This run uses the IHP SG13G2 PDK with a modified .lib file. The gates' delay, capacitance and power values were changed, so the results differ from those of the original IHP SG13G2. The other PDK files (.lef, .gds, wire RC) are unchanged.

==> src/rtl/if_stage_pkg.sv <==
// rtl/if_stage_pkg.sv - shared types and defaults for the instruction-fetch stage
//
// Purpose: FSM state enum, reset/NOP defaults and the IF/ID payload struct
// used by if_stage, if_id_reg and the fetch bus interface.
// Ports: none (package).
package if_pkg;

  typedef enum logic [1:0] {
    IDLE  = 2'd0,
    FETCH = 2'd1,
    HOLD  = 2'd2,
    DRAIN = 2'd3
  } if_state_e;

  localparam logic [31:0] RESET_PC_DEF = 32'h0000_0000;
  localparam logic [31:0] NOP_INST_DEF = 32'h0000_0000;

  typedef struct packed {
    logic        valid;
    logic [31:0] pc;
    logic [31:0] instr;
  } ifid_t;

  function automatic ifid_t ifid_bubble(input logic [31:0] nop);
    ifid_t b;
    b.valid = 1'b0;
    b.pc    = 32'h0000_0000;
    b.instr = nop;
    return b;
  endfunction

endpackage

==> src/rtl/if_stage_if.sv <==
// rtl/if_stage_if.sv - fetch-stage bus: control inputs, imem handshake, IF/ID outputs
//
// Purpose: groups the pipeline control, instruction-memory and decode-facing
// signals of the fetch stage.
// Modports:
//   master - the fetch stage (drives imem_req/imem_addr and if_*)
//   slave  - the environment (drives freeze/branch and the memory response)
interface if_stage_if;
  logic        freeze;
  logic        branch_taken;
  logic [31:0] branch_addr;
  logic        imem_req;
  logic [31:0] imem_addr;
  logic        imem_rvalid;
  logic [31:0] imem_rdata;
  logic        if_valid;
  logic [31:0] if_pc;
  logic [31:0] if_instr;

  modport master (
    input  freeze, branch_taken, branch_addr, imem_rvalid, imem_rdata,
    output imem_req, imem_addr, if_valid, if_pc, if_instr
  );

  modport slave (
    output freeze, branch_taken, branch_addr, imem_rvalid, imem_rdata,
    input  imem_req, imem_addr, if_valid, if_pc, if_instr
  );
endinterface

==> src/rtl/if_stage_if_id_reg.sv <==
// rtl/if_stage_if_id_reg.sv - IF/ID pipeline register with load/hold/flush
//
// Purpose: holds the instruction handed to decode.
// Ports:
//   clk, rst  - clock, asynchronous active-low reset
//   flush_i   - load a bubble {0, 0, NOP}; wins over load_i
//   load_i    - load d_i; otherwise hold
//   d_i, q_o  - payload in / registered payload out
module if_id_reg
  import if_pkg::*;
#(
  parameter logic [31:0] NOP_WORD = NOP_INST_DEF
) (
  input  logic  clk,
  input  logic  rst,
  input  logic  flush_i,
  input  logic  load_i,
  input  ifid_t d_i,
  output ifid_t q_o
);

  always_ff @(posedge clk or negedge rst) begin
    if (!rst) begin
      q_o <= ifid_bubble(NOP_WORD);
    end else if (flush_i) begin
      q_o <= ifid_bubble(NOP_WORD);
    end else if (load_i) begin
      q_o <= d_i;
    end
  end

endmodule

==> src/rtl/if_stage.sv <==
// rtl/if_stage.sv - instruction-fetch stage: PC, single-outstanding fetch, skid, IF/ID
//
// Purpose: owns the PC, issues one instruction-memory request at a time and
// loads the IF/ID register; honours decode freeze and execute branch redirect.
// Ports:
//   clk  - pipeline clock
//   rst  - asynchronous active-low reset
//   bus  - if_stage_if.master (freeze/branch in, imem handshake, IF/ID out)
module if_stage
  import if_pkg::*;
#(
  parameter logic [31:0] RESET_PC = RESET_PC_DEF,
  parameter logic [31:0] NOP_INST = NOP_INST_DEF
) (
  input  logic        clk,
  input  logic        rst,
  if_stage_if.master  bus
);

  if_state_e   state_q, state_d;
  logic [31:0] pc_q, pc_d;
  logic [31:0] addr_q, addr_d;
  logic        req_q, req_d;
  logic [31:0] skid_pc_q, skid_pc_d;
  logic [31:0] skid_instr_q, skid_instr_d;

  logic        ifid_load;
  logic        ifid_flush;
  ifid_t       ifid_d;
  ifid_t       ifid_q;
  logic [31:0] pc_plus4;

  assign pc_plus4 = pc_q + 32'd4;

  always_comb begin
    state_d      = state_q;
    pc_d         = pc_q;
    skid_pc_d    = skid_pc_q;
    skid_instr_d = skid_instr_q;
    ifid_load    = 1'b0;
    ifid_flush   = 1'b0;
    ifid_d.valid = 1'b1;
    ifid_d.pc    = pc_plus4;
    ifid_d.instr = bus.imem_rdata;

    if (bus.branch_taken) begin
      // Redirect beats freeze. A request still in flight must be allowed
      // to complete (DRAIN) before the new target can be fetched.
      ifid_flush   = 1'b1;
      skid_pc_d    = 32'h0000_0000;
      skid_instr_d = NOP_INST;
      pc_d         = bus.branch_addr;
      if ((state_q == FETCH || state_q == DRAIN) && !bus.imem_rvalid) begin
        state_d = DRAIN;
      end else begin
        state_d = FETCH;
      end
    end else begin
      case (state_q)
        IDLE: state_d = FETCH;
        FETCH: begin
          if (bus.imem_rvalid) begin
            pc_d = pc_plus4;
            if (bus.freeze) begin
              skid_pc_d    = pc_plus4;
              skid_instr_d = bus.imem_rdata;
              state_d      = HOLD;
            end else begin
              ifid_load = 1'b1;
            end
          end else if (!bus.freeze) begin
            ifid_flush = 1'b1;
          end
        end
        HOLD: begin
          if (!bus.freeze) begin
            ifid_load    = 1'b1;
            ifid_d.pc    = skid_pc_q;
            ifid_d.instr = skid_instr_q;
            state_d      = FETCH;
          end
        end
        DRAIN: begin
          if (bus.imem_rvalid) begin
            state_d = FETCH;
          end
        end
        default: state_d = IDLE;
      endcase
    end

    req_d  = (state_d == FETCH) || (state_d == DRAIN);
    // DRAIN keeps presenting the pre-branch address until its data returns.
    addr_d = (state_d == DRAIN) ? addr_q : pc_d;
  end

  always_ff @(posedge clk or negedge rst) begin
    if (!rst) begin
      state_q      <= IDLE;
      pc_q         <= RESET_PC;
      addr_q       <= RESET_PC;
      req_q        <= 1'b0;
      skid_pc_q    <= 32'h0000_0000;
      skid_instr_q <= NOP_INST;
    end else begin
      state_q      <= state_d;
      pc_q         <= pc_d;
      addr_q       <= addr_d;
      req_q        <= req_d;
      skid_pc_q    <= skid_pc_d;
      skid_instr_q <= skid_instr_d;
    end
  end

  if_id_reg #(
    .NOP_WORD (NOP_INST)
  ) u_if_id_reg (
    .clk     (clk),
    .rst     (rst),
    .flush_i (ifid_flush),
    .load_i  (ifid_load),
    .d_i     (ifid_d),
    .q_o     (ifid_q)
  );

  assign bus.imem_req  = req_q;
  assign bus.imem_addr = addr_q;
  assign bus.if_valid  = ifid_q.valid;
  assign bus.if_pc     = ifid_q.pc;
  assign bus.if_instr  = ifid_q.instr;

endmodule

==> src/flat_wrapper.sv <==
// flat-port wrapper written by rule: the top's interface ports become plain ports
module if_stage_flat import if_pkg::*;
#(
  parameter logic [31:0] RESET_PC = RESET_PC_DEF,
  parameter logic [31:0] NOP_INST = NOP_INST_DEF
)
  (clk, rst, bus_freeze, bus_branch_taken, bus_branch_addr, bus_imem_rvalid, bus_imem_rdata, bus_imem_req, bus_imem_addr, bus_if_valid, bus_if_pc, bus_if_instr);
  if_stage_if bus_i ();
  input  logic clk;
  input  logic rst;
  input wire logic [$bits(bus_i.freeze)-1:0] bus_freeze;
  input wire logic [$bits(bus_i.branch_taken)-1:0] bus_branch_taken;
  input wire logic [$bits(bus_i.branch_addr)-1:0] bus_branch_addr;
  input wire logic [$bits(bus_i.imem_rvalid)-1:0] bus_imem_rvalid;
  input wire logic [$bits(bus_i.imem_rdata)-1:0] bus_imem_rdata;
  output wire logic [$bits(bus_i.imem_req)-1:0] bus_imem_req;
  output wire logic [$bits(bus_i.imem_addr)-1:0] bus_imem_addr;
  output wire logic [$bits(bus_i.if_valid)-1:0] bus_if_valid;
  output wire logic [$bits(bus_i.if_pc)-1:0] bus_if_pc;
  output wire logic [$bits(bus_i.if_instr)-1:0] bus_if_instr;
  assign bus_i.freeze = bus_freeze;
  assign bus_i.branch_taken = bus_branch_taken;
  assign bus_i.branch_addr = bus_branch_addr;
  assign bus_i.imem_rvalid = bus_imem_rvalid;
  assign bus_i.imem_rdata = bus_imem_rdata;
  assign bus_imem_req = bus_i.imem_req;
  assign bus_imem_addr = bus_i.imem_addr;
  assign bus_if_valid = bus_i.if_valid;
  assign bus_if_pc = bus_i.if_pc;
  assign bus_if_instr = bus_i.if_instr;
  if_stage #(.RESET_PC(RESET_PC), .NOP_INST(NOP_INST)) u_core (.clk(clk), .rst(rst), .bus(bus_i));
endmodule
==> config.mk <==
export PLATFORM = ihp-sg13g2
export DESIGN_NAME = if_stage_flat
export DESIGN_NICKNAME = d
export VERILOG_FILES = /design/src/rtl/if_stage_pkg.sv /design/src/rtl/if_stage_if.sv /design/src/rtl/if_stage_if_id_reg.sv /design/src/rtl/if_stage.sv /design/src/flat_wrapper.sv
export SDC_FILE = /design/constraint.sdc
export NUM_CORES = 1
export LEC_CHECK = 0
export BUFFER_PORTS_ARGS = -buffer_cell sg13g2_buf_2
export CELL_PAD_IN_SITES_DETAIL_PLACEMENT = 0
export CELL_PAD_IN_SITES_GLOBAL_PLACEMENT = 1
export CORE_UTILIZATION = 50
export DETAILED_ROUTE_END_ITERATION = 10
export GPL_ROUTABILITY_DRIVEN = 1
export GPL_TIMING_DRIVEN = 0
export LIB_FILES = /design/modified/sg13g2_stdcell_typ_1p20V_25C.lib
export PLACE_DENSITY_LB_ADDON = 0.1
export SYNTH_ARGS = -nofsm -noshare
export SYNTH_HDL_FRONTEND = slang
export SYNTH_HIERARCHICAL = 1
export SYNTH_SLANG_ARGS = --single-unit
export TNS_END_PERCENT = 1
==> constraint.sdc <==
create_clock -name clk -period 2.4 [get_ports clk]
set_input_delay 0 -clock clk [delete_from_list [all_inputs] [get_ports clk]]
set_output_delay 0 -clock clk [all_outputs]
set_load 0.01 [all_outputs]
==> ihp-sg13g2_excerpts/config.mk <==
# Some lines of ihp-sg13g2/config.mk
# A value set with ?= is a default, which the design's own settings replace.
export DONT_USE_CELLS += \
sg13g2_lgcp_1 \
sg13g2_sighold \
sg13g2_slgcp_1 \
sg13g2_dfrbp_2
export MIN_ROUTING_LAYER    ?= Metal2
export MAX_ROUTING_LAYER    ?= Metal5
==> ihp-sg13g2_excerpts/tech.lef <==
# Some lines of ihp-sg13g2/lef/sg13g2_tech.lef
LAYER Metal1
  TYPE ROUTING ;
  DIRECTION HORIZONTAL ;
  PITCH 0.42 ;
  WIDTH 0.16 ;
END Metal1
LAYER Metal2
  TYPE ROUTING ;
  DIRECTION VERTICAL ;
  PITCH 0.48 ;
  WIDTH 0.20 ;
END Metal2
LAYER Metal3
  TYPE ROUTING ;
  DIRECTION HORIZONTAL ;
  PITCH 0.42 ;
  WIDTH 0.20 ;
END Metal3
LAYER Metal4
  TYPE ROUTING ;
  DIRECTION VERTICAL ;
  PITCH 0.48 ;
  WIDTH 0.20 ;
END Metal4
LAYER Metal5
  TYPE ROUTING ;
  DIRECTION HORIZONTAL ;
  PITCH 0.42 ;
  WIDTH 0.20 ;
END Metal5
# Some lines of ihp-sg13g2/lef/sg13g2_stdcell.lef
SITE CoreSite
  CLASS CORE ;
  SIZE 0.48 BY 3.78 ;
END CoreSite
==> ihp-sg13g2_excerpts/setRC.tcl <==
# Some lines of ihp-sg13g2/setRC.tcl
# kohm/um and pF/um, for estimates until the routed wires are extracted.
set_layer_rc -layer Metal2 -resistance 2.53519E-03 -capacitance 1.69121E-04
set_layer_rc -layer Metal3 -resistance 1.54329E-03 -capacitance 1.82832E-04
set_layer_rc -layer Metal4 -resistance 6.31424E-04 -capacitance 1.66454E-04
set_layer_rc -layer Metal5 -resistance 6.84051E-04 -capacitance 8.57431E-05
set_wire_rc -signal -resistance 2.07259E-03 -capacitance 1.73072E-04
set_wire_rc -clock -resistance 2.48603E-03 -capacitance 1.44812E-04
==> ihp-sg13g2_excerpts/modified/cells.lib <==
/* modified .lib: these are not the original PDK's values */
/* Excerpt of the modified library that the flow read. It holds, for a selection of cell families,
   the type with the most total area after synthesis of the first run. It also covers part of the
   worst setup path after layout of the first run. Delay tables are given for some arcs of that
   path, cut to the rows and columns near its slews and loads. Where several tables fit an arc's
   edges, the slowest sets its delay; tables that set no delay on this path are left out. The other
   tables are samples, cut to their first index points. Everything else is left out. */
/* /design/modified/sg13g2_stdcell_typ_1p20V_25C.lib (modified) */
library (sg13g2_stdcell_typ_1p20V_25C) {
  delay_model : table_lookup;
  capacitive_load_unit (1,pf);
  leakage_power_unit : "1pW";
  time_unit : "1ns";
  voltage_unit : "1V";
  nom_voltage : 1.2;
  power_lut_template (POWER_7x7ds1) {
    variable_1 : input_transition_time;
    variable_2 : total_output_net_capacitance;
  }
  lu_table_template (TIMING_DELAY_7x7ds1) {
    variable_1 : input_net_transition;
    variable_2 : total_output_net_capacitance;
  }
  power_lut_template (passive_POWER_7x1ds1) {
    variable_1 : input_transition_time;
  }
  cell (sg13g2_a21oi_1) {
    area : 9.072;
    cell_leakage_power : 91.5816;
    pin (Y) {
      direction : "output";
      function : "!((A1*A2)+B1)";
      timing () {
        related_pin : "A2";
        timing_sense : negative_unate;
        timing_type : combinational;
        cell_rise (TIMING_DELAY_7x7ds1) {
          index_1 ("0.0966, 0.174");
          index_2 ("0.001, 0.0234");
          values ( \
            "0.0831245, 0.219637", \
            "0.100136, 0.247476" \
          );
        }
      }
    }
    pin (A1) {
      direction : "input";
      capacitance : 0.00235086;
      rise_capacitance : 0.00232902;
      fall_capacitance : 0.0023727;
    }
    pin (A2) {
      direction : "input";
      capacitance : 0.0023786;
      rise_capacitance : 0.00241474;
      fall_capacitance : 0.00234246;
    }
    pin (B1) {
      direction : "input";
      capacitance : 0.00224507;
      rise_capacitance : 0.00230006;
      fall_capacitance : 0.00219008;
    }
  }
  cell (sg13g2_and2_1) {
    area : 9.072;
    cell_leakage_power : 101.831;
    pin (X) {
      direction : "output";
      function : "(A*B)";
      timing () {
        related_pin : "A";
        timing_sense : positive_unate;
        timing_type : combinational;
        cell_rise (TIMING_DELAY_7x7ds1) {
          index_1 ("0.0186, 0.0966");
          index_2 ("0.001, 0.0234");
          values ( \
            "0.0749162, 0.152643", \
            "0.111291, 0.190117" \
          );
        }
      }
    }
    pin (A) {
      direction : "input";
      capacitance : 0.00190692;
      rise_capacitance : 0.00190828;
      fall_capacitance : 0.00190556;
    }
    pin (B) {
      direction : "input";
      capacitance : 0.00190209;
      rise_capacitance : 0.00194212;
      fall_capacitance : 0.00186206;
    }
  }
  cell (sg13g2_buf_1) {
    area : 7.2576;
    cell_leakage_power : 80.5314;
    pin (X) {
      direction : "output";
      function : "A";
    }
    pin (A) {
      direction : "input";
      capacitance : 0.00217285;
      rise_capacitance : 0.00220102;
      fall_capacitance : 0.00214469;
    }
  }
  cell (sg13g2_buf_8) {
    area : 23.5872;
    pin (X) {
      direction : "output";
      function : "A";
      timing () {
        related_pin : "A";
        timing_sense : positive_unate;
        timing_type : combinational;
        cell_rise (TIMING_DELAY_7x7ds1) {
          index_1 ("0.0186, 0.0966");
          index_2 ("0.001, 0.1872");
          values ( \
            "0.0519595, 0.119701", \
            "0.087121, 0.155956" \
          );
        }
      }
    }
    pin (A) {
      direction : "input";
      capacitance : 0.00822315;
      rise_capacitance : 0.0083605;
      fall_capacitance : 0.00808581;
    }
  }
  cell (sg13g2_dfrbpq_1) {
    area : 48.9888;
    cell_leakage_power : 760.669;
    pin (Q) {
      direction : "output";
      function : "IQ";
      timing () {
        related_pin : "CLK";
        timing_sense : non_unate;
        timing_type : rising_edge;
        cell_rise (TIMING_DELAY_7x7ds1) {
          index_1 ("0.0186, 0.0966");
          index_2 ("0.001, 0.0234, 0.039");
          values ( \
            "0.182885, 0.259221, 0.3099", \
            "0.226843, 0.303851, 0.354667" \
          );
        }
      }
    }
    pin (CLK) {
      direction : "input";
      capacitance : 0.00282507;
      rise_capacitance : 0.00302874;
      fall_capacitance : 0.00258746;
      internal_power () {
        rise_power (passive_POWER_7x1ds1) {
          index_1 ("0.0186, 0.0966");
          values ( \
            "0.0161283, 0.0155643" \
          );
        }
      }
    }
    pin (D) {
      direction : "input";
      capacitance : 0.00144801;
      rise_capacitance : 0.00143772;
      fall_capacitance : 0.00145831;
    }
    pin (RESET_B) {
      direction : "input";
      capacitance : 0.00518839;
      rise_capacitance : 0.00519852;
      fall_capacitance : 0.00517995;
    }
    ff (IQ,IQN) {
      clear : "RESET_B'";
      clocked_on : "CLK";
      next_state : "D";
    }
  }
  cell (sg13g2_inv_1) {
    area : 5.4432;
    cell_leakage_power : 63.6332;
    pin (Y) {
      direction : "output";
      function : "!(A)";
      timing () {
        related_pin : "A";
        timing_sense : negative_unate;
        timing_type : combinational;
        cell_rise (TIMING_DELAY_7x7ds1) {
          index_1 ("0.0186, 0.0966");
          index_2 ("0.001, 0.0234, 0.039");
          values ( \
            "0.0275567, 0.113762, 0.171704", \
            "0.0533768, 0.170688, 0.230938" \
          );
        }
      }
    }
    pin (A) {
      direction : "input";
      capacitance : 0.00203589;
      rise_capacitance : 0.00207263;
      fall_capacitance : 0.00199915;
    }
  }
  cell (sg13g2_mux2_1) {
    area : 18.144;
    cell_leakage_power : 204.461;
    pin (X) {
      direction : "output";
      function : "(!S*A0)+(S*A1)";
      timing () {
        related_pin : "A0";
        timing_sense : positive_unate;
        timing_type : combinational;
        cell_rise (TIMING_DELAY_7x7ds1) {
          index_1 ("0.0186, 0.0966, 0.174");
          index_2 ("0.001, 0.0234, 0.039");
          values ( \
            "0.109645, 0.207655, 0.269261", \
            "0.158932, 0.257404, 0.319144", \
            "0.192472, 0.292183, 0.354121" \
          );
        }
      }
      internal_power () {
        related_pin : "S";
        rise_power (POWER_7x7ds1) {
          index_1 ("0.0186, 0.0966, 0.174");
          index_2 ("0.001, 0.0234");
          values ( \
            "0.0141598, 0.0147535", \
            "0.0140173, 0.0145809", \
            "0.0139686, 0.0144218" \
          );
        }
      }
    }
    pin (A0) {
      direction : "input";
      capacitance : 0.00197419;
      rise_capacitance : 0.00200434;
      fall_capacitance : 0.00194404;
    }
    pin (A1) {
      direction : "input";
      capacitance : 0.00204807;
      rise_capacitance : 0.0020781;
      fall_capacitance : 0.00201805;
    }
    pin (S) {
      direction : "input";
      capacitance : 0.00358572;
      rise_capacitance : 0.00361858;
      fall_capacitance : 0.00355286;
    }
  }
  cell (sg13g2_nand2_1) {
    area : 7.2576;
    cell_leakage_power : 60.1217;
    pin (Y) {
      direction : "output";
      function : "!(A*B)";
      timing () {
        related_pin : "A";
        timing_sense : negative_unate;
        timing_type : combinational;
        cell_fall (TIMING_DELAY_7x7ds1) {
          index_1 ("0.0186, 0.0966");
          index_2 ("0.001, 0.0234");
          values ( \
            "0.0307523, 0.126625", \
            "0.0539898, 0.168911" \
          );
        }
      }
      internal_power () {
        related_pin : "B";
        rise_power (POWER_7x7ds1) {
          index_1 ("0.0186, 0.0966, 0.174");
          index_2 ("0.001, 0.0234");
          values ( \
            "0.00203324, 0.00218702", \
            "0.00187423, 0.00204513", \
            "0.00199549, 0.00198085" \
          );
        }
      }
    }
    pin (A) {
      direction : "input";
      capacitance : 0.00251076;
      rise_capacitance : 0.00254705;
      fall_capacitance : 0.00247447;
    }
    pin (B) {
      direction : "input";
      capacitance : 0.00259096;
      rise_capacitance : 0.00269355;
      fall_capacitance : 0.00248837;
    }
  }
  cell (sg13g2_nor2_1) {
    area : 7.2576;
    cell_leakage_power : 68.8265;
    pin (Y) {
      direction : "output";
      function : "!(A+B)";
    }
    pin (A) {
      direction : "input";
      capacitance : 0.00288865;
      rise_capacitance : 0.00286157;
      fall_capacitance : 0.00291572;
    }
    pin (B) {
      direction : "input";
      capacitance : 0.00277311;
      rise_capacitance : 0.00284313;
      fall_capacitance : 0.00270307;
    }
  }
  cell (sg13g2_nor3_1) {
    area : 9.072;
    pin (Y) {
      direction : "output";
      function : "!(A+B+C)";
      timing () {
        related_pin : "B";
        timing_sense : negative_unate;
        timing_type : combinational;
        cell_rise (TIMING_DELAY_7x7ds1) {
          index_1 ("0.174, 0.3294, 0.6408");
          index_2 ("0.001, 0.0234, 0.039");
          values ( \
            "0.164138, 0.474694, 0.675025", \
            "0.194824, 0.54783, 0.753083", \
            "0.235494, 0.671396, 0.897736" \
          );
        }
      }
    }
    pin (A) {
      direction : "input";
      capacitance : 0.00286043;
      rise_capacitance : 0.00282162;
      fall_capacitance : 0.00289923;
    }
    pin (B) {
      direction : "input";
      capacitance : 0.00287115;
      rise_capacitance : 0.00286202;
      fall_capacitance : 0.00288029;
    }
    pin (C) {
      direction : "input";
      capacitance : 0.00275382;
      rise_capacitance : 0.00282737;
      fall_capacitance : 0.00268027;
    }
  }
  cell (sg13g2_o21ai_1) {
    area : 9.072;
    cell_leakage_power : 163.366;
    pin (Y) {
      direction : "output";
      function : "!((A1+A2)*B1)";
      timing () {
        related_pin : "A1";
        timing_sense : negative_unate;
        timing_type : combinational;
        cell_rise (TIMING_DELAY_7x7ds1) {
          index_1 ("0.0186, 0.0966, 0.174");
          index_2 ("0.001, 0.0234");
          values ( \
            "0.0541416, 0.181138", \
            "0.0772321, 0.207386", \
            "0.092246, 0.22985" \
          );
        }
      }
    }
    pin (A1) {
      direction : "input";
      capacitance : 0.00350641;
      rise_capacitance : 0.00360275;
      fall_capacitance : 0.00341008;
    }
    pin (A2) {
      direction : "input";
      capacitance : 0.00347422;
      rise_capacitance : 0.00366864;
      fall_capacitance : 0.00327981;
    }
    pin (B1) {
      direction : "input";
      capacitance : 0.00333802;
      rise_capacitance : 0.0034316;
      fall_capacitance : 0.00324443;
    }
  }
  cell (sg13g2_or2_1) {
    area : 9.072;
    cell_leakage_power : 95.3628;
    pin (X) {
      direction : "output";
      function : "(A+B)";
      timing () {
        related_pin : "A";
        timing_sense : positive_unate;
        timing_type : combinational;
        cell_rise (TIMING_DELAY_7x7ds1) {
          index_1 ("0.0186, 0.0966, 0.174");
          index_2 ("0.001, 0.0234, 0.039");
          values ( \
            "0.0839864, 0.182288, 0.247003", \
            "0.13936, 0.238442, 0.303236", \
            "0.175071, 0.275447, 0.34018" \
          );
        }
      }
    }
    pin (A) {
      direction : "input";
      capacitance : 0.00187625;
      rise_capacitance : 0.00186907;
      fall_capacitance : 0.00188342;
    }
    pin (B) {
      direction : "input";
      capacitance : 0.00174581;
      rise_capacitance : 0.00178521;
      fall_capacitance : 0.00170641;
    }
  }
  cell (sg13g2_tiehi) {
    area : 7.2576;
    cell_leakage_power : 78.3892;
    pin (L_HI) {
      direction : "output";
      function : "1";
    }
  }
  cell (sg13g2_xnor2_1) {
    area : 14.5152;
    cell_leakage_power : 274.621;
    pin (Y) {
      direction : "output";
      function : "!(A^B)";
      timing () {
        related_pin : "B";
        timing_sense : positive_unate;
        timing_type : combinational;
        when : "A";
        cell_fall (TIMING_DELAY_7x7ds1) {
          index_1 ("0.174, 0.3294");
          index_2 ("0.001, 0.0234, 0.039");
          values ( \
            "0.188369, 0.331548, 0.427916", \
            "0.233378, 0.380541, 0.476663" \
          );
        }
      }
    }
    pin (A) {
      direction : "input";
      capacitance : 0.00500339;
      rise_capacitance : 0.00503293;
      fall_capacitance : 0.00497385;
    }
    pin (B) {
      direction : "input";
      capacitance : 0.0045286;
      rise_capacitance : 0.00454755;
      fall_capacitance : 0.00450964;
    }
  }
}
The following results are with the modified .lib, not the original.
* Cells and area after synthesis of the first run, for the excerpt's cell types *
instances and area
  library cell                   number  total area (sq um)
  dfrbpq_1                       195     9552.8
  nand2_1                        181     1313.6
  mux2_1                         64      1161.2
  a21oi_1                        126     1143.1
  nor2_1                         85      616.9
  o21ai_1                        59      535.2
  xnor2_1                        36      522.5
  buf_1                          63      457.2
  buf_8                          9       212.3
  inv_1                          25      136.1
  nor3_1                         9       81.6
  and2_1                         6       54.4
  or2_1                          2       18.1
  tiehi                          1       7.3
  types not in the excerpt (21)  245     2961.1
  all cells                      1106    18773.6

* Worst setup path after layout of the first run, arc by arc *
Loads are pin plus wire capacitance. Wire resistance can move a delay away from a plain table lookup.

launch
  path type = register -> register
  launch clock arrival = 0.3350 ns

arcs
  library cell  arc       transitions   wire delay to the input (ns)  slew at the input (ns)  load (pF)  arc delay (ns)  arrival at the output (ns)
  dfrbpq_1      CLK -> Q  rise -> rise  0.0000                        0.0282                  0.0092     0.2162          0.5512
  buf_8         A -> X    rise -> rise  0.0001                        0.0550                  0.0104     0.0718          0.6231
  buf_1         A -> X    rise -> rise  0.0001                        0.0191                  0.0419     0.1550          0.7781
  nand4_1       A -> Y    rise -> fall  0.0004                        0.1633                  0.0149     0.2269          1.0054
  nor3_1        B -> Y    fall -> rise  0.0002                        0.2089                  0.0126     0.3367          1.3423
  buf_2         A -> X    rise -> rise  0.0002                        0.2957                  0.0101     0.1491          1.4916
  buf_1         A -> X    rise -> rise  0.0000                        0.0400                  0.0393     0.1567          1.6483
  nand3_1       A -> Y    rise -> fall  0.0002                        0.1536                  0.0200     0.2226          1.8712
  xnor2_1       B -> Y    fall -> fall  0.0001                        0.2305                  0.0092     0.2576          2.1289
  a21oi_1       A2 -> Y   fall -> rise  0.0001                        0.1286                  0.0054     0.1175          2.2465
  nand2_1       A -> Y    rise -> fall  0.0001                        0.0782                  0.0029     0.0577          2.3043
  a21oi_1       A1 -> Y   fall -> rise  0.0000                        0.0420                  0.0027     0.0649          2.3692

at the end point
  arrival = 2.3692 ns
  data required time = 2.5824 ns
  path slack = 0.2132 ns

The following results are with the modified .lib, not the original.
==> run_results.csv, run 1 <==
group,metric,value,unit
finish,final_area,23700,sq um
power_and_ir_drop,leakage,1170,nW
timing,skew,5.85,ps
critical_path,worstSetupEndpointType,"register",
timing,rsz0062_at_grt,"false",
clocking,cts_made_buffers,49,
critical_path,rr_startpoint,"u_core/pc_q[18]",
critical_path,critical_path_class,"reg -> reg",
floorplanning,initial_core_util,51.3,%
timing,drv_fanout,1,
route,vias,9089,
job,cap_violations,0,
global_route,grt_usage,11.3,%
critical_path,startpoint,"u_core/pc_q[18]",
clocking,clk_latency,340,ps
critical_path,path_buf_inv,4,
critical_path,cp-start-kind,"register",
placement,gp_congestion,0.527,
timing,slew_violations,0,
synthesis,synth_common_cells,"dfrbpq_1 (195), nand2_1 (181), a21oi_1 (126)",
status,violations,"fanout limit",
timing,finalWorstSetupSlack,213,ps
critical_path,cp.depth,11,
clocking,cts.clk_slew.worst_paths,30,ps
floorplanning,fp.dieH,229,microns
synthesis,syn_nets,1175,
route,wire_per_inst,29.7,microns
synthesis,synth.avg_cell_area,17.0,sq um
route,via_per_inst,6.04,
clocking,clock_sinks,195,
critical_path,cpLargestDelayFamily,"simple AND/OR/NAND/NOR gates",
synthesis,synth_area_leaders,"dfrbpq_1 (51%), nand2_1 (7.0%), mux2_1 (6.2%), a21oi_1 (6.1%), nor2_1 (3.3%)",
finish,layout-drive-gt1-share,19.7,%
timing,layout_min_cycle_time,2190,ps
placement,dp_hpwl,35100,microns
floorplanning,dieArea,52300,sq um
synthesis,synth_top_area_share,50.9,%
timing,fmax,457,MHz
route,drc_errors,0,
finish,fin_cells,1504,
critical_path,endpoint,"u_core/u_if_id_reg/q_o[58]",
synthesis,synth_most_common_cell,"dfrbpq_1",
global_route,overflow,0,
critical_path,slowest_delay,340,ps
synthesis,yosysWarningCount,5,
critical_path,r2r_slack,210,ps
timing,relSlewSlack,76.1,%
route,ant_nets,0,
synthesis,ys_types,35,
synthesis,synth-main-ff-cell,"dfrbpq_1",
timing,setup_viol,0,
synthesis,synth_area_leader_cell,"dfrbpq_1",
critical_path,slowest_stage,"nor3_1",
power_and_ir_drop,power,11.7,mW
floorplanning,tap_cells,0,
critical_path,path_max_fanout,8,
clocking,cts_tree,"done",
global_route,grt_pass1_wl,67100,microns
synthesis,seq_area_frac_synth,50.9,%
timing,finalHoldViolations,0,
finish,area_delta_synth_final,26.4,%
critical_path,crit_arrival,2370,ps
synthesis,syn_area,18800,sq um
timing,worst_pin_slew,599,ps
critical_path,r2r_cells,11,
hold_path,worstHoldPathType,"in -> async",
clocking,clockBufferDepth,3,
status,status,"complete, but fails checks",
synthesis,postSynthCellCount,1106,
global_route,grt_pass1_vias,9586,
global_route,antenna_found_initial,0,
placement,post-place-ws,-369,ps
timing,post-route-period-util,91.1,%
placement,placedInstanceArea,21100,sq um
timing,hold_slack,68.9,ps
route,drt_first_pass_iters,4,
floorplanning,io_pins,167,
critical_path,cp_data_required_time,2580,ps
synthesis,synth_seq_cells,195,
critical_path,crit_path_cell_trace,"buf_8, buf_1, nand4_1, nor3_1, buf_2, buf_1, nand3_1, xnor2_1, a21oi_1, nand2_1, a21oi_1",
floorplanning,die_w,229,microns
clocking,root_buffer,"buf_8",
power_and_ir_drop,ir_drop,16400,uV
global_route,grt_max_degree,17,
finish,final_nets,1572,
clocking,h-tree-depth,5,
critical_path,reg2reg_to,"u_core/u_if_id_reg/q_o[58]",
floorplanning,core_area,36600,sq um
finish,fin_util,64.9,%
finish,antenna_cells,0,
placement,port_buffers,166,
power_and_ir_drop,powerDensity,492,nW/um^2
timing,tns,0,ps
route,routed_wl,44700,microns
floorplanning,placementRows,50,
finish,final.fill_count,1877,
route,drt_iter0_drc,465,
placement,dp.cells,1385,
worst min-delay path by stage:
stage	end	depth (start not counted)	startpoint	slack (ps)
floorplan	u_core/pc_q[29]	2	bus_branch_addr[29]	100
global placement	u_core/pc_q[31]	3	bus_branch_addr[31]	170
detailed placement	u_core/skid_instr_q[14]	3	bus_imem_rdata[14]	180
CTS	u_core/bus.imem_addr[19]	5	bus_imem_rvalid	50
global route	u_core/u_if_id_reg/q_o[57]	2	rst	70
finish	u_core/u_if_id_reg/q_o[57]	2	rst	70
worst reg2reg max path: cells and delay by family (launching register included):
kind,cells,stage delay (ps)
AOI/OAI and AO/OA,2,180
xor gates and xnor gates,1,260
buffers and inverters,4,540
DFF,1,220
and+or+nand+nor,4,850
per-layer routing:
layer | global-route usage (%) | up-vias | wire length (microns)
Metal5 | 0 | - | 0
Metal3 | 18.9 | 162 | 21000
Metal4 | 0.384 | 2 | 1440
Metal2 | 26.4 | 4249 | 22300
Metal1 | - | 4676 | -
registers in the layout (all words and copies together) (netlist names):
register / cells
u_core/bus.imem_addr: 32
u_core/bus.imem_req: 1
u_core/pc_q: 32
u_core/skid_instr_q: 32
u_core/skid_pc_q: 32
u_core/state_q: 1
u_core/u_if_id_reg/q_o: 65
repair_timing:
item / 4_1_cts / 5_1_grt
setup buffers: 0 / 2
setup endpoints to repair: 50 / 45
hold endpoints to repair: 121 / 0
hold buffers: 65 / 0
resized for setup: 2 / 0
cell families (layout without fill, tap and decap cells):
logic type,Yosys count,count (layout),share of synthesized area [%]
xor+xnor,59,59,4.56
flops,195,195,50.9
simple gates,422,422,18.4
other cells,1,1,0.0387
compound gates,247,247,13.6
mux,64,64,6.19
buf+inv,118,516,6.30
power breakdown:
part	internal (mW)	switching (mW)
combinational	0.566	0.457
sequential	6.78	0.0877
clock	2.78	1.01
layout make-up:
| class | instances | area [sq um] | share of cell area [%] |
|---|---|---|---|
| multi-input combinational | 792 | 8030 | 33.9 |
| buffer | 93 | 1050 | 4.41 |
| tie | 1 | 7.26 | 0.0306 |
| clock buffer | 52 | 1530 | 6.45 |
| timing repair buffer | 346 | 3420 | 14.4 |
| inverter | 25 | 136 | 0.573 |
| sequential | 195 | 9550 | 40.3 |
placed cells by master, fill, tap and decap left out, types with 2 or more instances in the layout:
cell type / count
a21oi_1: 126
nand4_1: 18
nor3_1: 9
nand3_1: 32
nand2b_1: 66
inv_1: 25
dlygate4sd3_1: 65
nand2_1: 181
nor2b_1: 2
buf_16: 21
nor2_1: 85
and2_1: 6
xnor2_1: 36
and3_1: 3
o21ai_1: 59
xor2_1: 23
a221oi_1: 9
a21o_1: 12
nor4_2: 2
buf_8: 43
a21oi_2: 40
buf_2: 185
mux2_1: 64
or2_1: 2
nor4_1: 8
buf_1: 176
dfrbpq_1: 195
nand3b_1: 2
Power figures use the tool's default switching activity.
==> inputs of run 2 (changes only) <==
- clock period: 2.4 -> 2.8 ns (I/O delays scaled with it)
The following results are with the modified .lib, not the original.
==> run_results.csv, run 2 (synthesis gave the netlist of run 1 again) <==
group,metric,value,unit
timing,setup_viol,0,
power_and_ir_drop,ir_drop,15300,uV
timing,rsz0062_at_grt,"false",
route,routed_wl,44700,microns
power_and_ir_drop,clockPowerShare,32.4,%
critical_path,slowest_stage,"buf_1",
clocking,cts.clk_slew.worst_paths,30,ps
clocking,h-tree-depth,5,
timing,fmax,401,MHz
route,via_per_inst,6.04,
finish,multiInputGateArea,8030,sq um
finish,layout-drive-gt1-share,19.6,%
finish,final_cell_mix,"dfrbpq_1 (195), buf_2 (184), nand2_1 (181)",
critical_path,cp_data_required_time,2990,ps
global_route,grt_pass1_wl,67100,microns
clocking,clk_latency,340,ps
timing,hold_slack,71.8,ps
floorplanning,core_area,36600,sq um
critical_path,r2r_cells,13,
timing,finalHoldViolations,0,
clocking,cts_setup_buffers,0,
critical_path,r2r_slack,300,ps
finish,register_area,9550,sq um
critical_path,reg2reg_to,"u_core/u_if_id_reg/q_o[42]",
timing,relSlewSlack,76.1,%
critical_path,rr_startpoint,"u_core/state_q[1]",
power_and_ir_drop,intPower,8.68,mW
critical_path,path_max_fanout,8,
route,vias,9069,
timing,post-route-period-util,89.1,%
critical_path,worstSetupEndpointType,"register",
route,drc_errors,0,
floorplanning,dieArea,52300,sq um
global_route,grt_max_degree,17,
global_route,grt_usage,11.3,%
critical_path,endpoint,"u_core/u_if_id_reg/q_o[42]",
critical_path,critical_path_class,"reg -> reg",
power_and_ir_drop,leakage,1180,nW
floorplanning,initial_core_util,51.3,%
critical_path,path_common_cell,"buf_1",
power_and_ir_drop,power,10.0,mW
timing,drv_fanout,1,
floorplanning,die_w,229,microns
finish,area_delta_synth_final,26.2,%
floorplanning,tap_cells,0,
finish,final.fill_count,1878,
power_and_ir_drop,powerDensity,423,nW/um^2
finish,mostFrequentLayoutCell,"dfrbpq_1",
critical_path,crit_arrival,2690,ps
critical_path,cp-start-kind,"register",
power_and_ir_drop,swShare,13.3,%
power_and_ir_drop,p_sw,1.33,mW
critical_path,startpoint,"u_core/state_q[1]",
timing,slew_violations,0,
clocking,cts_made_buffers,49,
hold_path,worstHoldPathType,"in -> async",
clocking,root_buffer,"buf_8",
global_route,antenna_found_initial,0,
clocking,clock_sinks,195,
critical_path,crit_path_cell_trace,"buf_1, nor2b_1, and2_1, buf_1, buf_1, nor2_1, nor2b_2, buf_16, buf_1, buf_8, buf_1, nand2_1, a21oi_2",
finish,top_register,"u_core/u_if_id_reg/q_o",
critical_path,slowest_delay,410,ps
status,violations,"fanout limit",
floorplanning,fp.dieH,229,microns
placement,dp_hpwl,35100,microns
power_and_ir_drop,seqPwrFrac,58.8,%
power_and_ir_drop,power.share.combinational,8.7,%
placement,gp_congestion,0.527,
route,ant_nets,0,
route,drt_iter0_drc,498,
global_route,overflow,0,
placement,placedInstanceArea,21100,sq um
clocking,cts_tree,"done",
clocking,clockBufferDepth,3,
finish,antenna_cells,0,
timing,worst_pin_slew,599,ps
finish,final_nets,1570,
route,wire_per_inst,29.7,microns
finish,final_area,23700,sq um
status,status,"complete, but fails checks",
finish,largest_reg_flops,65,
job,cap_violations,0,
timing,tns,0,ps
route,drt_first_pass_iters,4,
floorplanning,placementRows,50,
global_route,grt_pass1_vias,9586,
placement,port_buffers,166,
timing,skew,5.15,ps
floorplanning,io_pins,167,
timing,layout_min_cycle_time,2500,ps
==> run 2: cell count changes in the layout (fill, tap and decap cells not counted), sizes merged <==
cell and change:
buf -2
==> run 2: what timing repair did <==
| action | in CTS | in global routing |
|---|---|---|
| gates resized for setup | 0 | 1 |
| hold endpoints to repair | 121 | 0 |
| hold buffers | 65 | 0 |
| setup endpoints to repair | 0 | 45 |
==> run 2: layer usage <==
| metal | global-route usage, % | wire length, microns | part of all wire, % |
|---|---|---|---|
| Metal2 | 26.4 | 22300 | 50 |
| Metal3 | 18.9 | 20900 | 47 |
| Metal4 | 0.384 | 1440 | 3.2 |
| Metal5 | 0 | 24 | 0.054 |
==> run 2: area by class of cell <==
| cell class | count | area share (%) |
|---|---|---|
| sequential | 195 | 40.3 |
| multi-input combinational | 792 | 33.9 |
| timing repair buffer | 344 | 14.3 |
| clock buffer | 52 | 6.46 |
| buffer | 93 | 4.42 |
| inverter | 25 | 0.574 |
| tie | 1 | 0.0306 |
==> run 2: how the worst min path moves through the flow <==
| stage | from | to | slack, ps | cells after the start |
|---|---|---|---|---|
| floorplan | bus_branch_addr[29] | u_core/pc_q[29] | 100 | 2 |
| global placement | bus_branch_addr[31] | u_core/pc_q[31] | 170 | 3 |
| detailed placement | bus_imem_rdata[14] | u_core/skid_instr_q[14] | 180 | 3 |
| CTS | bus_imem_rvalid | u_core/bus.imem_addr[19] | 50 | 5 |
| global route | rst | u_core/u_if_id_reg/q_o[57] | 70 | 2 |
| finish | rst | u_core/u_if_id_reg/q_o[57] | 70 | 2 |
==> run 2: worst max-delay path: cells and delay by family, from the launching register on <==
kind / cells / cell delay (ps)
AO/OA/AOI/OAI: 1 / 70
flip-flops: 1 / 190
buffers and inverters: 7 / 1250
AND/OR/NAND/NOR: 5 / 830
==> run 2: per-stage QoR <==
step | std cells | setup WS, ps | utilization [%]
after global placement | 1272 | 164 | 55.5
after detailed placement | 1385 | 31.5 | 57.7
after global routing | 1502 | 37.1 | 64.8
final | 1502 | 305 | 64.8
after CTS | 1502 | 28.7 | 64.8
after floorplan | 1106 | 1220 | -
==> run 2: power groups by stage <==
stage | registers, mW | logic [mW] | clock network [mW]
after floorplan | 5.94 | 0.431 | 0
after global placement | 5.96 | 0.735 | 0
after detailed placement | 5.93 | 0.798 | 0
after CTS | 5.89 | 0.880 | 3.26
after global routing | 5.90 | 0.953 | 3.37
final | 5.89 | 0.876 | 3.25
==> inputs of run 3 (changes only) <==
- PLACE_DENSITY: not set -> 0.93
- PLACE_DENSITY_LB_ADDON: 0.1 -> not set
The following results are with the modified .lib, not the original.
==> run_results.csv, run 3 (synthesis gave the netlist of run 1 again) <==
group,metric,value,unit
finish,final_area,23700,sq um
timing,fmax,404,MHz
critical_path,critical_path_class,"reg -> reg",
floorplanning,die_w,229,microns
timing,relSlewSlack,77.4,%
finish,layout-drive-gt1-share,19.6,%
clocking,clockBufferDepth,3,
finish,final_nets,1568,
clocking,h-tree-depth,5,
clocking,cts_tree,"done",
power_and_ir_drop,powerDensity,422,nW/um^2
route,drt_first_pass_iters,5,
critical_path,worstSetupEndpointType,"register",
route,wl_metal3,20100,microns
finish,multiInputGateArea,8030,sq um
critical_path,path_max_fanout,8,
timing,skew,8.72,ps
finish,fin_cells,1500,
placement,placedInstanceArea,21100,sq um
timing,finalHoldViolations,0,
floorplanning,io_pins,167,
clocking,cts_made_buffers,49,
route,wirelength_metal2,22200,microns
placement,port_buffers,166,
finish,mostFrequentLayoutCell,"dfrbpq_1",
critical_path,cp-start-kind,"register",
route,ant_nets,0,
global_route,grt_max_degree,17,
global_route,grt_pass1_wl,67100,microns
placement,dp.cells,1383,
timing,layout_min_cycle_time,2470,ps
timing,worst_pin_slew,566,ps
floorplanning,initial_core_util,51.3,%
global_route,grt_pass1_vias,9571,
timing,post-route-period-util,88.3,%
route,via_per_inst,6.11,
timing,setup_viol,0,
placement,gp_congestion,0.526,
clocking,root_buffer,"buf_8",
floorplanning,tap_cells,0,
route,drt_iter0_drc,577,
finish,register_area,9550,sq um
floorplanning,core_area,36600,sq um
status,violations,"fanout limit",
critical_path,cp_data_required_time,3000,ps
power_and_ir_drop,power,10.0,mW
power_and_ir_drop,leakage,1200,nW
job,cap_violations,0,
timing,tns,0,ps
finish,top_register,"u_core/u_if_id_reg/q_o",
finish,final.fill_count,1823,
floorplanning,fp.dieH,229,microns
status,status,"complete, but fails checks",
hold_path,worstHoldPathType,"in -> reg",
route,routed_wl,44100,microns
floorplanning,dieArea,52300,sq um
clocking,clk_latency,340,ps
route,wl_metal4,1760,microns
finish,final_cell_mix,"dfrbpq_1 (195), buf_2 (184), nand2_1 (181)",
global_route,antenna_found_initial,0,
timing,rsz0062_at_grt,"false",
floorplanning,placementRows,50,
finish,antenna_cells,0,
clocking,cts.clk_slew.worst_paths,30,ps
route,drc_errors,0,
route,wire_per_inst,29.4,microns
clocking,clock_sinks,195,
finish,area_delta_synth_final,26.1,%
timing,drv_fanout,1,
critical_path,crit_arrival,2670,ps
finish,largest_reg_flops,65,
power_and_ir_drop,ir_drop,12300,uV
placement,dp_hpwl,34400,microns
route,vias,9171,
global_route,overflow,0,
global_route,grt_usage,11.1,%
timing,slew_violations,0,
[run 3: changes by cell type in the layout (fill, tap and decap cells not counted)]
| cell | previous run | this run |
|---|---|---|
| buf_1 | 176 | 174 |
[run 3: area by class of cell]
class	instances	area share [%]
Sequential cell	195	40.3
Multi-Input combinational cell	792	33.9
Timing Repair Buffer	342	14.2
Clock buffer	52	6.47
Buffer	93	4.42
Inverter	25	0.575
Tie cell	1	0.0306
[run 3: path summary, 6_finish.rpt]
| path | cells after the start | end | start | slack (ps) |
|---|---|---|---|---|
| max | 13 | u_core/u_if_id_reg/q_o[28] | u_core/state_q[1] | 330 |
| min | 4 | u_core/pc_q[18] | bus_branch_taken | 90 |
| max reg2reg | 13 | u_core/u_if_id_reg/q_o[28] | u_core/state_q[1] | 330 |
| min reg2reg | 2 | u_core/skid_instr_q[25] | u_core/skid_instr_q[25] | 330 |
| max in group asynchronous | 6 | u_core/pc_q[9] | rst | 1740 |
| min in group asynchronous | 3 | u_core/u_if_id_reg/q_o[56] | rst | 170 |
[run 3: critical path, cell delays in order, from the launching register on]
cell and delay, ps:
dfrbpq_1 190, buf_1 130, nor2b_1 150, and2_1 150, buf_1 100, buf_1 160, nor2_1 130, nor2b_2 290
buf_16 140, buf_1 390, buf_8 170, buf_1 160, nand2_1 100, a21oi_2 60
[run 3: through the flow]
stage	setup slack [ps]	hold slack (ps)	util [%]
4_1_cts	67.5	49.1	64.8
3_5_place_dp	70.2	177	57.7
3_3_place_gp	194	177	55.5
2_1_floorplan	1220	99.4	-
6_report	327	86.6	64.8
5_1_grt	130	78.6	64.8
[run 3: where the power goes]
group | switching [mW] | internal [mW]
clock network | 0.854 | 2.38
logic | 0.393 | 0.484
registers | 0.0734 | 5.81
total | 1.32 | 8.68
[run 3: timing repair]
action	in CTS	in global routing
gates resized for setup	0	1
hold buffers	65	0
endpoints found under the hold margin	118	0
setup buffers	0	0
endpoints found under the setup margin	0	46
[run 3: routing by layer]
metal | vias up | track usage [%] | part of all wire (%)
Metal5 | - | 0 | 0.054
Metal2 | 4250 | 27.1 | 50
Metal3 | 245 | 18.2 | 46
Metal4 | 4 | 0.133 | 4.0
Metal1 | 4672 | - | -
